### src/rtl/branch_redirect_ctrl_pkg.sv
// Shared types and constants for the MEM-stage branch redirect controller.
package branch_redirect_ctrl_pkg;

  typedef enum logic [1:0] {
    ST_IDLE     = 2'd0,
    ST_REDIRECT = 2'd1,
    ST_DRAIN    = 2'd2
  } state_e;

  localparam int ADDR_W_DEF = 64;
  localparam int CNT_W_DEF  = 32;
  localparam int DRAIN_W    = 3;   // holds DRAIN_CYC up to 7

  function automatic logic br_take(input logic v, input logic b, input logic u, input logic z);
    return v & ((b & z) | u);
  endfunction

  function automatic logic br_resolve(input logic v, input logic b, input logic u);
    return v & (b | u);
  endfunction

endpackage

### src/rtl/branch_redirect_ctrl_if.sv
// MEM-stage branch inputs and redirect/flush/statistics outputs.
interface branch_redirect_ctrl_if
  import branch_redirect_ctrl_pkg::*;
#(
  parameter int ADDR_W = ADDR_W_DEF,
  parameter int CNT_W  = CNT_W_DEF
);
  logic              mem_valid;
  logic              mem_branch;
  logic              mem_uncond;
  logic              mem_zero;
  logic [ADDR_W-1:0] mem_target;
  logic              stall;
  logic              pc_src;
  logic [ADDR_W-1:0] pc_target;
  logic              flush_ifid;
  logic              flush_idex;
  logic              flush_exmem;
  logic              busy;
  logic [CNT_W-1:0]  branch_count;
  logic [CNT_W-1:0]  taken_count;

  modport master (
    output mem_valid, mem_branch, mem_uncond, mem_zero, mem_target, stall,
    input  pc_src, pc_target, flush_ifid, flush_idex, flush_exmem, busy,
           branch_count, taken_count
  );

  modport slave (
    input  mem_valid, mem_branch, mem_uncond, mem_zero, mem_target, stall,
    output pc_src, pc_target, flush_ifid, flush_idex, flush_exmem, busy,
           branch_count, taken_count
  );
endinterface

### src/rtl/branch_redirect_ctrl_event_counter.sv
// Free-running wrap counter; increments on enable, wraps modulo 2^CNT_W.
module event_counter #(
  parameter int CNT_W = 32
) (
  input  logic             i_clk,
  input  logic             i_reset,
  input  logic             i_en,
  output logic [CNT_W-1:0] o_count
);
  logic [CNT_W-1:0] r_count;

  always_ff @(posedge i_clk) begin
    if (i_reset)   r_count <= '0;
    else if (i_en) r_count <= r_count + 1'b1;
  end

  assign o_count = r_count;
endmodule

### src/rtl/branch_redirect_ctrl.sv
// MEM-stage branch resolution: registered PC redirect, pipeline squash, drain window, stats.
module branch_redirect_ctrl
  import branch_redirect_ctrl_pkg::*;
#(
  parameter int ADDR_W    = ADDR_W_DEF,
  parameter int DRAIN_CYC = 2,
  parameter int CNT_W     = CNT_W_DEF
) (
  input  logic                  i_clk,
  input  logic                  i_reset,
  branch_redirect_ctrl_if.slave bus
);
  state_e              r_state;
  logic [DRAIN_W-1:0]  r_drain;
  logic                r_pc_src;
  logic                r_flush;
  logic                r_busy;
  logic [ADDR_W-1:0]   r_pc_target;

  logic w_take, w_resolve, w_eval;

  assign w_take    = br_take(bus.mem_valid, bus.mem_branch, bus.mem_uncond, bus.mem_zero);
  assign w_resolve = br_resolve(bus.mem_valid, bus.mem_branch, bus.mem_uncond);
  // Branches count only when the FSM actually evaluates them (idle, not stalled).
  assign w_eval    = (r_state == ST_IDLE) & ~bus.stall;

  always_ff @(posedge i_clk) begin
    if (i_reset) begin
      r_state     <= ST_IDLE;
      r_drain     <= '0;
      r_pc_src    <= 1'b0;
      r_flush     <= 1'b0;
      r_busy      <= 1'b0;
      r_pc_target <= '0;
    end else begin
      case (r_state)
        ST_IDLE: begin
          if (w_eval && w_take) begin
            r_pc_target <= bus.mem_target;
            r_state     <= ST_REDIRECT;
            r_pc_src    <= 1'b1;
            r_flush     <= 1'b1;
            r_busy      <= 1'b1;
          end
        end
        ST_REDIRECT: begin
          // Stalled redirect holds until the pipeline can accept it.
          if (!bus.stall) begin
            r_drain  <= DRAIN_W'(DRAIN_CYC);
            r_state  <= ST_DRAIN;
            r_pc_src <= 1'b0;
            r_flush  <= 1'b0;
          end
        end
        ST_DRAIN: begin
          if (!bus.stall) begin
            r_drain <= r_drain - 1'b1;
            if (r_drain == DRAIN_W'(1)) begin
              r_state <= ST_IDLE;
              r_busy  <= 1'b0;
            end
          end
        end
        default: begin
          r_state  <= ST_IDLE;
          r_pc_src <= 1'b0;
          r_flush  <= 1'b0;
          r_busy   <= 1'b0;
        end
      endcase
    end
  end

  event_counter #(.CNT_W(CNT_W)) u_branch_cnt (
    .i_clk   (i_clk),
    .i_reset (i_reset),
    .i_en    (w_eval & w_resolve),
    .o_count (bus.branch_count)
  );

  event_counter #(.CNT_W(CNT_W)) u_taken_cnt (
    .i_clk   (i_clk),
    .i_reset (i_reset),
    .i_en    (w_eval & w_take),
    .o_count (bus.taken_count)
  );

  assign bus.pc_src      = r_pc_src;
  assign bus.pc_target   = r_pc_target;
  assign bus.flush_ifid  = r_flush;
  assign bus.flush_idex  = r_flush;
  assign bus.flush_exmem = r_flush;
  assign bus.busy        = r_busy;
endmodule

### src/flat_wrapper.sv
// flat-port wrapper written by rule: the top's interface ports become plain ports
module branch_redirect_ctrl_flat import branch_redirect_ctrl_pkg::*;
#(
  parameter int ADDR_W    = ADDR_W_DEF,
  parameter int DRAIN_CYC = 2,
  parameter int CNT_W     = CNT_W_DEF
)
  (i_clk, i_reset, bus_mem_valid, bus_mem_branch, bus_mem_uncond, bus_mem_zero, bus_mem_target, bus_stall, bus_pc_src, bus_pc_target, bus_flush_ifid, bus_flush_idex, bus_flush_exmem, bus_busy, bus_branch_count, bus_taken_count);
  branch_redirect_ctrl_if #(.ADDR_W(ADDR_W), .CNT_W(CNT_W)) bus_i ();
  input  logic i_clk;
  input  logic i_reset;
  input wire logic [$bits(bus_i.mem_valid)-1:0] bus_mem_valid;
  input wire logic [$bits(bus_i.mem_branch)-1:0] bus_mem_branch;
  input wire logic [$bits(bus_i.mem_uncond)-1:0] bus_mem_uncond;
  input wire logic [$bits(bus_i.mem_zero)-1:0] bus_mem_zero;
  input wire logic [$bits(bus_i.mem_target)-1:0] bus_mem_target;
  input wire logic [$bits(bus_i.stall)-1:0] bus_stall;
  output wire logic [$bits(bus_i.pc_src)-1:0] bus_pc_src;
  output wire logic [$bits(bus_i.pc_target)-1:0] bus_pc_target;
  output wire logic [$bits(bus_i.flush_ifid)-1:0] bus_flush_ifid;
  output wire logic [$bits(bus_i.flush_idex)-1:0] bus_flush_idex;
  output wire logic [$bits(bus_i.flush_exmem)-1:0] bus_flush_exmem;
  output wire logic [$bits(bus_i.busy)-1:0] bus_busy;
  output wire logic [$bits(bus_i.branch_count)-1:0] bus_branch_count;
  output wire logic [$bits(bus_i.taken_count)-1:0] bus_taken_count;
  assign bus_i.mem_valid = bus_mem_valid;
  assign bus_i.mem_branch = bus_mem_branch;
  assign bus_i.mem_uncond = bus_mem_uncond;
  assign bus_i.mem_zero = bus_mem_zero;
  assign bus_i.mem_target = bus_mem_target;
  assign bus_i.stall = bus_stall;
  assign bus_pc_src = bus_i.pc_src;
  assign bus_pc_target = bus_i.pc_target;
  assign bus_flush_ifid = bus_i.flush_ifid;
  assign bus_flush_idex = bus_i.flush_idex;
  assign bus_flush_exmem = bus_i.flush_exmem;
  assign bus_busy = bus_i.busy;
  assign bus_branch_count = bus_i.branch_count;
  assign bus_taken_count = bus_i.taken_count;
  branch_redirect_ctrl #(.ADDR_W(ADDR_W), .DRAIN_CYC(DRAIN_CYC), .CNT_W(CNT_W)) u_core (.i_clk(i_clk), .i_reset(i_reset), .bus(bus_i));
endmodule
### config.mk
export PLATFORM = ihp-sg13g2
export DESIGN_NAME = branch_redirect_ctrl_flat
export DESIGN_NICKNAME = d
export VERILOG_FILES = /design/src/rtl/branch_redirect_ctrl_pkg.sv /design/src/rtl/branch_redirect_ctrl_if.sv /design/src/rtl/branch_redirect_ctrl_event_counter.sv /design/src/rtl/branch_redirect_ctrl.sv /design/src/flat_wrapper.sv
export SDC_FILE = /design/constraint.sdc
export NUM_CORES = 1
export LEC_CHECK = 0
export BUFFER_PORTS_ARGS = -buffer_cell sg13g2_buf_2
export CORE_MARGIN = 20
export CORE_UTILIZATION = 35
export CTS_CLUSTER_SIZE = 4
export DETAILED_ROUTE_END_ITERATION = 10
export HOLD_SLACK_MARGIN = 0.12
export PLACE_DENSITY = 0.63
export RECOVER_POWER = 25
export SYNTH_ARGS = -nofsm -noshare
export SYNTH_HDL_FRONTEND = slang
export SYNTH_SLANG_ARGS = --single-unit
### constraint.sdc
create_clock -name i_clk -period 1.25 [get_ports i_clk]
set_input_delay 0.125 -clock i_clk [delete_from_list [all_inputs] [get_ports i_clk]]
set_output_delay 0.125 -clock i_clk [all_outputs]
set_load 0.05 [all_outputs]
# [Word-level counts from Yosys, hierarchy flattened]
# Index checks and enable logic that the tools add are counted.
[word_totals] register_bits=135 elab_cells=50
[op_classes] n_addsub=3 eq_ne=7 mux=14 bitwise=11 reduce_logical=8
[op_table] cell="adder 32 x 1 -> 32 bit (second input constant)" count=2
[op_table] cell="two-way mux 2 bit" count=4
[op_table] cell="AND reduction 4 bit" count=2
[op_table] cell="AND 1 bit" count=6
[op_table] cell="two-way mux 3 bit" count=2
[op_table] cell="!= test 2 bit (second input constant)" count=3
[op_table] cell="case mux 1 bit (3 select lines)" count=2
[op_table] cell="case mux 2 bit (3 select lines)" count=1
[op_table] cell="case mux 3 bit (2 select lines)" count=1
[op_table] cell="AND reduction 3 bit" count=2
[op_table] cell="two-way mux 1 bit" count=4
[op_table] cell="== test 3 x 1 -> 1 bit (second input constant)" count=1
[op_table] cell="inverter 1 bit" count=3
[op_table] cell="subtractor 3 x 1 -> 3 bit (second input constant)" count=1
[op_table] cell="== test 2 x 1 -> 1 bit (second input constant)" count=1
[op_table] cell="== test 2 bit (second input constant)" count=1
[op_table] cell="logical NOT 2 bit" count=1
[op_table] cell="!= test 2 x 1 -> 1 bit (second input constant)" count=1
[op_table] cell="bitwise OR 1 bit" count=2
[op_table] cell="AND reduction 2 bit" count=1
[op_table] cell="nonzero test 2 bit" count=1
[op_table] cell="logical AND 1 bit" count=1

# [Longest topological paths before layout]
# Gate-level depths: netlist of run 1.
[logic_depth] word_depth=6 mapped_depth=9 ltp_nobuf=5

# [Cells and area by module]
# From an unflattened synthesis of run 1, not the netlist that was laid out.
[unflattened] hier_cells=700 hier_area_um2=12463.1
[modules_own_cells] mod="event_counter" n_inst=2 cells_each=184 area_per_inst_um2=3129.8
[modules_own_cells] mod="branch_redirect_ctrl" n_inst=1 cells_each=332 area_per_inst_um2=6203.4

# [Least setup slack after synthesis of run 1]
# No wires, ideal clock.
[synth_timing] kind="reg2reg" startpoint="register u_core.u_taken_cnt.r_count[0], in the netlist u_core.u_taken_cnt.o_count[0]" endpoint="register u_core.u_taken_cnt.r_count[30], in the netlist u_core.u_taken_cnt.o_count[30]" arrival_time_ps=1298 required_ps=1128 path_slack_ps=-170 path_stages_with_launch=9 period_less_slack_ps=1420 cell_sequence="dfrbpq_1 > buf_2 > nand4_1 > nor2_1 > buf_2 > nand3_1 > buf_2 > nor4_1 > mux2_1"
[synth_via] elab_chain_len=1
[synth_lines] element="start: declaration" line_no="branch_redirect_ctrl_event_counter.sv:10" source="logic [CNT_W-1:0] r_count;"
[synth_lines] element="start signal: assignment" line_no="branch_redirect_ctrl_event_counter.sv:14" source="else if (i_en) r_count <= r_count + 1'b1;"
[synth_lines] element="adder 32 x 1 -> 32 bit" line_no="branch_redirect_ctrl_event_counter.sv:14"
# Every way passes these cells.
# A chain may end at the register's enable or synchronous reset.

# [Worst setup path in the final report of run 1]
[layout_timing] startpoint="register u_core.r_state[0]" endpoint="register u_core.u_branch_cnt.r_count[31], in the netlist u_core.u_branch_cnt.o_count[31]"
[layout_via] elab_chain_len=3
[layout_lines] element="start: declaration" line_no="branch_redirect_ctrl.sv:13" source="state_e r_state;"
[layout_lines] element="start signal: assignment" line_no="branch_redirect_ctrl.sv:29" source="r_state <= ST_IDLE;"
[layout_lines] element="start signal: assignment" line_no="branch_redirect_ctrl.sv:40" source="r_state <= ST_REDIRECT;"
[layout_lines] element="start signal: assignment" line_no="branch_redirect_ctrl.sv:50" source="r_state <= ST_DRAIN;"
[layout_lines] element="logical NOT 2 bit" line_no="branch_redirect_ctrl.sv:25" source="assign w_eval = (r_state == ST_IDLE) & ~bus.stall;"
[layout_lines] element="AND 1 bit" line_no="branch_redirect_ctrl.sv:25"
[layout_lines] element="AND 1 bit" line_no="branch_redirect_ctrl.sv:77" source=".i_en (w_eval & w_resolve),"
[layout_lines] element="end signal: assignment" line_no="branch_redirect_ctrl_event_counter.sv:14"
[layout_lines] element="end: declaration" line_no="branch_redirect_ctrl_event_counter.sv:10"
# Every way passes these cells.

==> results.cfg, run 1 <==
[run_status]
status = complete, but fails checks
violations = max-fanout violations, negative setup slack

[worst_hold_path]
whs_endpoint = u_core.u_branch_cnt.o_count[0]
hold_class = in -> reg
hold_depth = 6
min_from = bus_mem_valid

[sta]
setup_viol = 19
tightest_slew_ns = 0.256
period_share = 1.05
grt_setup_unrepaired = true
fin_crit_ns = 1.32
max-slew-margin-rel = 0.898
skew_ns = 0.00612
hold_viol = 0
fanout_violations = 1
setup_tns_ns = -0.567
fmax_ghz = 0.759
drv_slew = 0
setup_ws_ns = -0.0672

[die]
die_y_um = 223
num_rows = 47
initial_core_util = 0.361
tap_cells = 0
core_um2 = 32400
dieArea_um2 = 49600
io_pins = 204
die_w_um = 223

[place]
placed_cell_area_um2 = 15200
port_buffers = 203
dp_hpwl_um = 21200
dp_cells = 1095
gp_congestion = 0.532

[clock_tree]
htree_levels = 5
clk_latency_ns = 0.37
cts.clk_slew.worst_paths_ns = 0.03
cts_num_sinks = 135
cts_buffers = 49
cts-root-buf = buf_8
cts_tree = built
ctsLongestPathBuffers = 3

[grt]
grt_max_degree = 17
antenna_found_initial = 0
grt_pass1_vias = 6398
grt_overflow_total = 0
grt_use_total = 0.0760
grt_pass1_wl_um = 43300

[routing]
vias = 6224
drc = 0
totalWireLength_um = 29900
ant_nets = 0
wl_per_cell_um = 23.9
drt-vias-per-instance = 4.99
drt-initial-drc-count = 266
drt-pass1-iter-count = 4

[worst_setup_path]
cp_max_fo = 4
arrival_ns = 1.56
startpoint_type = flip-flop
endpoint_kind = flip-flop
timing.rr.start = u_core.r_state[0]
regToRegEndpoint = u_core.u_branch_cnt.o_count[31]
crit_type = reg -> reg
crit_start = u_core.r_state[0]
reg2reg_depth = 8
required_ns = 1.50
r2r_slack_ns = -0.07

[power_and_ir_drop]
p_total_mw = 12.3
p_per_area_nw_per_um2 = 656
peakVddDrop_mv = 8.82
leakage_nw = 1010

[synth]
syn-cell-area_um2 = 11700
synth_comb_area_leader = simple AND/OR/NAND/NOR gates
avgSynthCellArea_um2 = 17.0
yosysSeqAreaShare = 0.566
synth-compound-area-share = 0.0879
synth_seq_cells = 135
synthMuxAreaShare = 0.0124
synthCells = 687
ys_types = 29
ys_warn_count = 1
synthSimpleGateAreaFrac = 0.237
synth-xor-area-share = 0.0497

[cells_and_area]
nNetsFinal = 1309
area_growth_pct = 60.9
finish.utilization = 0.580
fillers = 1691
finish.instance_area_um2 = 18800
diodes = 0
ff_latch_area_um2 = 6680
layout_common_cells = buf_2 (174), buf_1 (145), tiehi (135)
final_layout_size_suffix_gt1_frac = 0.292
final_common_cell = buf_2
layout.cells.non_filler = 1248
multiInputGateArea_um2 = 4830

[run]
cap_violations = 0
area by class of cell:
class	instances	share of cell area
tie cells	135	0.0521
flip-flops and latches	135	0.355
clock inverters	7	0.00203
clock buffers	54	0.0819
multi-input cells	485	0.257
repair buffers	418	0.247
inverters	14	0.00405
metrics by stage:
step | hold WS, ns | setup slack, ns
2_1_floorplan | 0.231 | -0.0181
5_1_grt | 0.168 | -0.142
3_5_place_dp | 0.288 | -0.127
4_1_cts | 0.144 | -0.0544
3_3_place_gp | 0.285 | -0.0887
6_report | 0.177 | -0.0672
timing repair:
| item | CTS | global route |
|---|---|---|
| resized for setup | 7 | 105 |
| setup endpoints to repair | 38 | 97 |
| setup buffers | 9 | 18 |
| hold buffers | 68 | 0 |
| pin swaps | 6 | 25 |
| endpoints found under the hold margin | 67 | 0 |
flip-flops by register name, indices dropped and copies added, names as in the netlist:
signal                       flops
u_core.bus.busy                  1
u_core.u_branch_cnt.o_count     32
u_core.r_drain                   3
u_core.bus.pc_src                1
u_core.bus.pc_target            64
u_core.u_taken_cnt.o_count      32
u_core.r_state                   2
Yosys cell counts:
library cell,count,share of area
or2_1,3,0.0023
nand2b_2,1,0.0012
nor2b_1,12,0.0093
nor4_1,5,0.0047
dfrbpq_1,135,0.57
nor3_2,2,0.0028
nand3_1,21,0.016
mux2_1,8,0.012
tiehi,1,0.00062
xnor2_1,13,0.016
buf_1,32,0.020
and2_1,6,0.0047
nor2_1,58,0.036
xor2_1,27,0.034
o21ai_1,24,0.019
nand4_1,26,0.024
nor3_1,9,0.0070
a22oi_1,1,0.00093
nand2_1,152,0.094
and3_1,5,0.0054
and4_1,1,0.0012
nor4_2,3,0.0056
buf_8,2,0.0040
or4_1,3,0.0037
inv_1,14,0.0065
buf_2,14,0.011
or3_1,17,0.018
buf_4,4,0.0050
a21oi_1,88,0.068
worst max path at each step:
stage	to	slack [ns]	cells past startpoint
2_1_floorplan	u_core.u_taken_cnt.o_count[29]	-0.02	8
3_3_place_gp	u_core.u_taken_cnt.o_count[17]	-0.09	9
3_5_place_dp	u_core.u_taken_cnt.o_count[29]	-0.13	8
4_1_cts	u_core.u_taken_cnt.o_count[31]	-0.05	7
5_1_grt	u_core.u_taken_cnt.o_count[17]	-0.14	8
6_report	u_core.u_branch_cnt.o_count[31]	-0.07	8
logic make-up after synthesis:
logic type,Yosys count
other cells,1
simple gates,324
compound gates,113
mux,8
buf+inv,66
flops,135
xor+xnor,40
critical path, cell delays in order, from the launching register on:
cell and delay (ns):
dfrbpq_1 0.17, or2_1 0.14, buf_2 0.09, nor4_2 0.10
buf_2 0.13, nand4_1 0.13, buf_4 0.13, nor4_2 0.13
mux2_1 0.18
power by group:
group / switching, mW / internal [mW]
logic: 0.487 / 0.393
clock network: 1.59 / 3.85
registers: 0.0302 / 5.98
total: 2.11 / 10.2
layer usage:
layer   part of all wire  vias to the layer above  wire, um  GRT usage
Metal1                 -                     3403         -          -
Metal2              0.53                     2747     15900      0.185
Metal3              0.46                       72     13600      0.125
Metal4            0.0098                        2       292          0
Metal5           0.00017                        -         5          0
Note: power is estimated with default switching activity, not from simulation.
==> inputs of run 2 (changes only) <==
CORE_UTILIZATION = 42   (was 35)
PLACE_DENSITY = 0.76   (was 0.63)
==> run 2 against run 1 <==
  * The run still ends with max-fanout violations, negative setup slack unresolved
  * Sequential power about the same
  * Count of clock-buffer cells in the layout did not move
  * Via count is 4.6% higher
  * Sequential share of layout area increased by 0.63 points
  * Wire length increased by 6.4%
  * Die area down 14%
  * Cell count shrank 0.32%
  * Combinational power decreased by 3.4%
  * Non-clock buffer count fell by 4
  * Worst hold slack worse by 0.031 ns
  * Final area shrank 1.7%
  * First-iteration DRC count increased by 21%
==> results.cfg, run 2 (same netlist as run 1, synthesis figures left out) <==
[sta]
fin_crit_ns = 1.32
hold_viol = 0
setup_ws_ns = -0.0653
fmax_ghz = 0.760
setup_viol = 23
setup_tns_ns = -0.518
grt_setup_unrepaired = true
max-slew-margin-rel = 0.896
fanout_violations = 1
tightest_slew_ns = 0.260
drv_slew = 0
period_share = 1.05
skew_ns = 0.00566

[routing]
drt-initial-drc-count = 322
vias = 6509
wl_per_cell_um = 25.6
drc = 0
drt-pass1-iter-count = 4
drt-vias-per-instance = 5.23
ant_nets = 0
totalWireLength_um = 31800

[clock_tree]
cts_buffers = 49
cts_tree = built
ctsLongestPathBuffers = 3
clk_latency_ns = 0.36
cts_num_sinks = 135
cts-root-buf = buf_8
htree_levels = 5
cts.clk_slew.worst_paths_ns = 0.03

[die]
tap_cells = 0
die_y_um = 207
initial_core_util = 0.432
dieArea_um2 = 42800
core_um2 = 27100
die_w_um = 207
num_rows = 43
io_pins = 204

[cells_and_area]
finish.utilization = 0.683
finish.instance_area_um2 = 18500
layout_common_cells = buf_2 (166), buf_1 (151), nand2_1 (143)
diodes = 0
final_common_cell = buf_2
area_growth_pct = 58.1
final_layout_size_suffix_gt1_frac = 0.264
nNetsFinal = 1305
largest_reg_flops = 64

[grt]
grt_max_degree = 17
grt_pass1_vias = 6591
grt_overflow_total = 0
grt_use_total = 0.0942
grt_pass1_wl_um = 46100
antenna_found_initial = 0

[worst_setup_path]
required_ns = 1.49
regToRegEndpoint = u_core.u_branch_cnt.o_count[18]
critPathMaxStageDelay_ns = 0.19
crit_top_cell = buf_4
startpoint_type = flip-flop
reg2reg_depth = 8
worstPathCellList = or2_1 -> nor4_2 -> buf_1 -> nand4_1 -> buf_4 -> buf_4 -> o21ai_1 -> a21oi_1
critPathSlowestCell = nor4_2
timing.rr.start = u_core.r_state[1]
cp_max_fo = 7
arrival_ns = 1.56
crit_type = reg -> reg
r2r_slack_ns = -0.07
crit_start = u_core.r_state[1]
endpoint_kind = flip-flop

[run_status]
status = complete, but fails checks
violations = max-fanout violations, negative setup slack

[place]
gp_congestion = 0.540
dpl_worst_slack_ns = -0.0845
dp_hpwl_um = 21200
placed_cell_area_um2 = 15200
port_buffers = 203

[worst_hold_path]
whs_endpoint = u_core.u_branch_cnt.o_count[0]
hold_depth = 6
hold_class = in -> reg
min_from = bus_mem_valid

[power_and_ir_drop]
p_per_area_nw_per_um2 = 669
peakVddDrop_mv = 6.09
leakage_nw = 695

[run]
cap_violations = 0
-- run 2: layout make-up --
class                           instances  area, um2
Timing Repair Buffer                  414       4450
Fill cell                            1225       8590
Tie cell                              135        980
Inverter                               14       76.2
Sequential cell                       135       6680
Clock buffer                           54       1540
Multi-Input combinational cell        485       4710
Clock inverter                          7       38.1
-- run 2: through the flow --
step / instances / hold slack, ns / total power [mW]
2_1_floorplan: 821 / 0.231 / 6.43
3_3_place_gp: 1092 / 0.284 / 6.67
3_5_place_dp: 1094 / 0.285 / 6.68
4_1_cts: 1230 / 0.137 / 12.3
5_1_grt: 1244 / 0.154 / 12.7
6_report: 1244 / 0.147 / 12.4
-- run 2: layer usage --
layer / up-vias / global-route usage / wire, um
Metal1: 3389 / - / -
Metal4: 0 / 0.00388 / 933
Metal5: - / 0 / 0
Metal3: 155 / 0.143 / 13500
Metal2: 2965 / 0.242 / 17400
-- run 2: worst max path at each step --
stage               depth (start not counted)  slack (ns)                               to
CTS                                         6       -0.04  u_core.u_branch_cnt.o_count[31]
detailed placement                          9       -0.08         u_core.bus.pc_target[25]
global placement                            7       -0.04  u_core.u_branch_cnt.o_count[31]
floorplan                                   8       -0.02   u_core.u_taken_cnt.o_count[29]
finish                                      8       -0.07  u_core.u_branch_cnt.o_count[18]
global route                                8       -0.13  u_core.u_branch_cnt.o_count[18]
-- run 2: what timing repair did --
action | in CTS | in global routing
gates resized for setup | 13 | 80
setup endpoints to repair | 46 | 91
setup buffers | 7 | 15
hold endpoints to repair | 71 | 0
hold buffers | 68 | 0
pin swaps | 5 | 25
-- run 2: critical path, delay by kind of cell (launching register included) --
family,cells,cell delay [ns]
compound gates,2,0.18
simple gates,3,0.48
flops,1,0.18
buf+inv,3,0.35
-- run 2: where the power goes --
group	internal (mW)	switching, mW
clock	3.85	1.64
combinational	0.361	0.488
sequential	5.98	0.0361
==> inputs of run 3 (changes only) <==
CTS_BUF_LIST = sg13g2_buf_16   (was default)
==> run 3 against run 2 <==
  * The flow still finishes with violations (max-fanout violations, negative setup slack)
  * Critical path type unchanged
  * Highest routed layer is now Metal5
  * Critical endpoint is now u_core.u_branch_cnt.o_count[22]
  * Non-clock buffer count did not move
  * Critical path depth stayed put
  * Count of clock-buffer cells in the layout shrank 5
  * Core utilization grew 2.4 points
==> results.cfg, run 3 (same netlist as run 1, synthesis figures left out) <==
[place]
dp_hpwl_um = 21200
gp_congestion = 0.540
placed_cell_area_um2 = 15200
port_buffers = 203
dp_cells = 1094

[run_status]
violations = max-fanout violations, negative setup slack
status = complete, but fails checks

[grt]
grt_max_degree = 17
grt_pass1_vias = 6635
antenna_found_initial = 0
grt_pass1_wl_um = 47300
grt_use_total = 0.0972
grt_overflow_total = 0

[die]
die_w_um = 207
num_rows = 43
core_um2 = 27100
die_y_um = 207
tap_cells = 0
dieArea_um2 = 42800
io_pins = 204
initial_core_util = 0.432

[clock_tree]
cts-root-buf = buf_16
cts_tree = built
cts.clk_slew.worst_paths_ns = 0.02
htree_levels = 5
cts_buffers = 49
ctsLongestPathBuffers = 3
clk_latency_ns = 0.29
cts_num_sinks = 135

[sta]
hold_viol = 0
setup_ws_ns = -0.0750
period_share = 1.06
fmax_ghz = 0.755
setup_viol = 36
max-slew-margin-rel = 0.893
grt_setup_unrepaired = true
skew_ns = 0.00867
drv_slew = 0
fanout_violations = 1
fin_crit_ns = 1.32
tightest_slew_ns = 0.269

[worst_setup_path]
regToRegEndpoint = u_core.u_branch_cnt.o_count[22]
endpoint_kind = flip-flop
startpoint_type = flip-flop
crit_type = reg -> reg
r2r_slack_ns = -0.07
arrival_ns = 1.48
timing.rr.start = u_core.r_state[1]
required_ns = 1.40
reg2reg_depth = 8
cp_max_fo = 5

[cells_and_area]
largest_reg_flops = 64
diodes = 0
nNetsFinal = 1305
layout.cells.non_filler = 1244
layout_common_cells = buf_2 (175), buf_1 (143), nand2_1 (141)
final_common_cell = buf_2
final_layout_size_suffix_gt1_frac = 0.268
finish.instance_area_um2 = 19100
area_growth_pct = 63.6

[routing]
drt-initial-drc-count = 389
drc = 0
drt-vias-per-instance = 5.43
ant_nets = 0
totalWireLength_um = 34400
vias = 6752
wl_per_cell_um = 27.6
drt-pass1-iter-count = 5

[worst_hold_path]
whs_endpoint = u_core.u_taken_cnt.o_count[3]
min_from = i_reset
hold_class = in -> reg
hold_depth = 3

[power_and_ir_drop]
leakage_nw = 684
switching_share = 0.175
p_int_mw = 12.0
p_per_area_nw_per_um2 = 763
p_seq_frac = 0.413
peakVddDrop_mv = 13.0
pwr-share-comb = 0.059
pwr-share-clk = 0.528
p_sw_mw = 2.55

[run]
cap_violations = 0
run 3: changes by cell type in the layout (fill, tap and decap cells not counted):
cell,before,now
buf_8,50,15
buf_1,151,143
nand2_1,143,141
a21oi_1,69,73
a21oi_2,19,15
nand2_2,9,11
nor2_1,57,56
buf_2,166,175
buf_16,20,53
dlygate4sd3_1,68,64
inv_1,21,26
nor2_2,1,2
run 3: final cells by class:
class	count	area, um2
fill	1142	7950
tie	135	980
clock inverter	12	65.3
inverter	14	76.2
sequential	135	6680
multi-input combinational	485	4700
timing repair buffer	414	4390
clock buffer	49	2220
run 3: how the worst max path moves through the flow:
stage	start	to	slack, ns	cells past startpoint
floorplan	u_core.u_taken_cnt.o_count[0]	u_core.u_taken_cnt.o_count[29]	-0.02	8
global placement	bus_stall	u_core.u_branch_cnt.o_count[31]	-0.04	7
CTS	u_core.r_state[1]	u_core.u_branch_cnt.o_count[31]	-0.04	6
detailed placement	bus_mem_uncond	u_core.bus.pc_target[25]	-0.08	9
finish	u_core.r_state[1]	u_core.u_branch_cnt.o_count[22]	-0.07	8
global route	u_core.r_state[1]	u_core.u_taken_cnt.o_count[31]	-0.16	7
run 3: power by group through the flow:
stage	clock network (mW)	logic, mW	registers, mW
final	7.71	0.858	6.03
after global placement	0	0.609	6.06
after CTS	7.68	0.754	6.02
after global routing	7.97	0.910	6.03
after detailed placement	0	0.617	6.06
after floorplan	0	0.231	6.20
run 3: what timing repair did:
| action | 4_1_cts | 5_1_grt |
|---|---|---|
| pin swaps | 6 | 23 |
| cloned | 0 | 0 |
| setup buffers | 7 | 18 |
| endpoints found under the hold margin | 64 | 0 |
| setup endpoints to repair | 47 | 90 |
| resized for setup | 13 | 80 |
| hold buffers | 64 | 0 |
run 3: metal layers:
layer	vias to the layer above	GRT usage	wire, um	share of wire
Metal1	3388	-	-	-
Metal2	3112	0.253	18200	0.53
Metal3	248	0.144	14300	0.42
Metal4	4	0.00535	1870	0.055
Metal5	-	0	9	0.00026
run 3: worst max-delay path: stages (launching register included):
cell,delay [ns]
dfrbpq_2,0.18
or2_1,0.16
nor4_2,0.21
buf_1,0.14
buf_1,0.08
nand4_1,0.11
buf_4,0.12
or3_1,0.13
a21oi_1,0.07
run 3: stage by stage:
step	hold slack (ns)	setup TNS, ns	util	total power, mW	setup slack, ns
global placement	0.284	-0.337	0.559	6.67	-0.0449
detailed placement	0.285	-2.18	0.560	6.68	-0.0845
CTS	0.127	-0.239	0.687	14.5	-0.0411
finish	0.130	-1.16	0.706	14.6	-0.0750
floorplan	0.231	-0.0604	-	6.43	-0.0181
global route	0.133	-5.87	0.706	14.9	-0.163
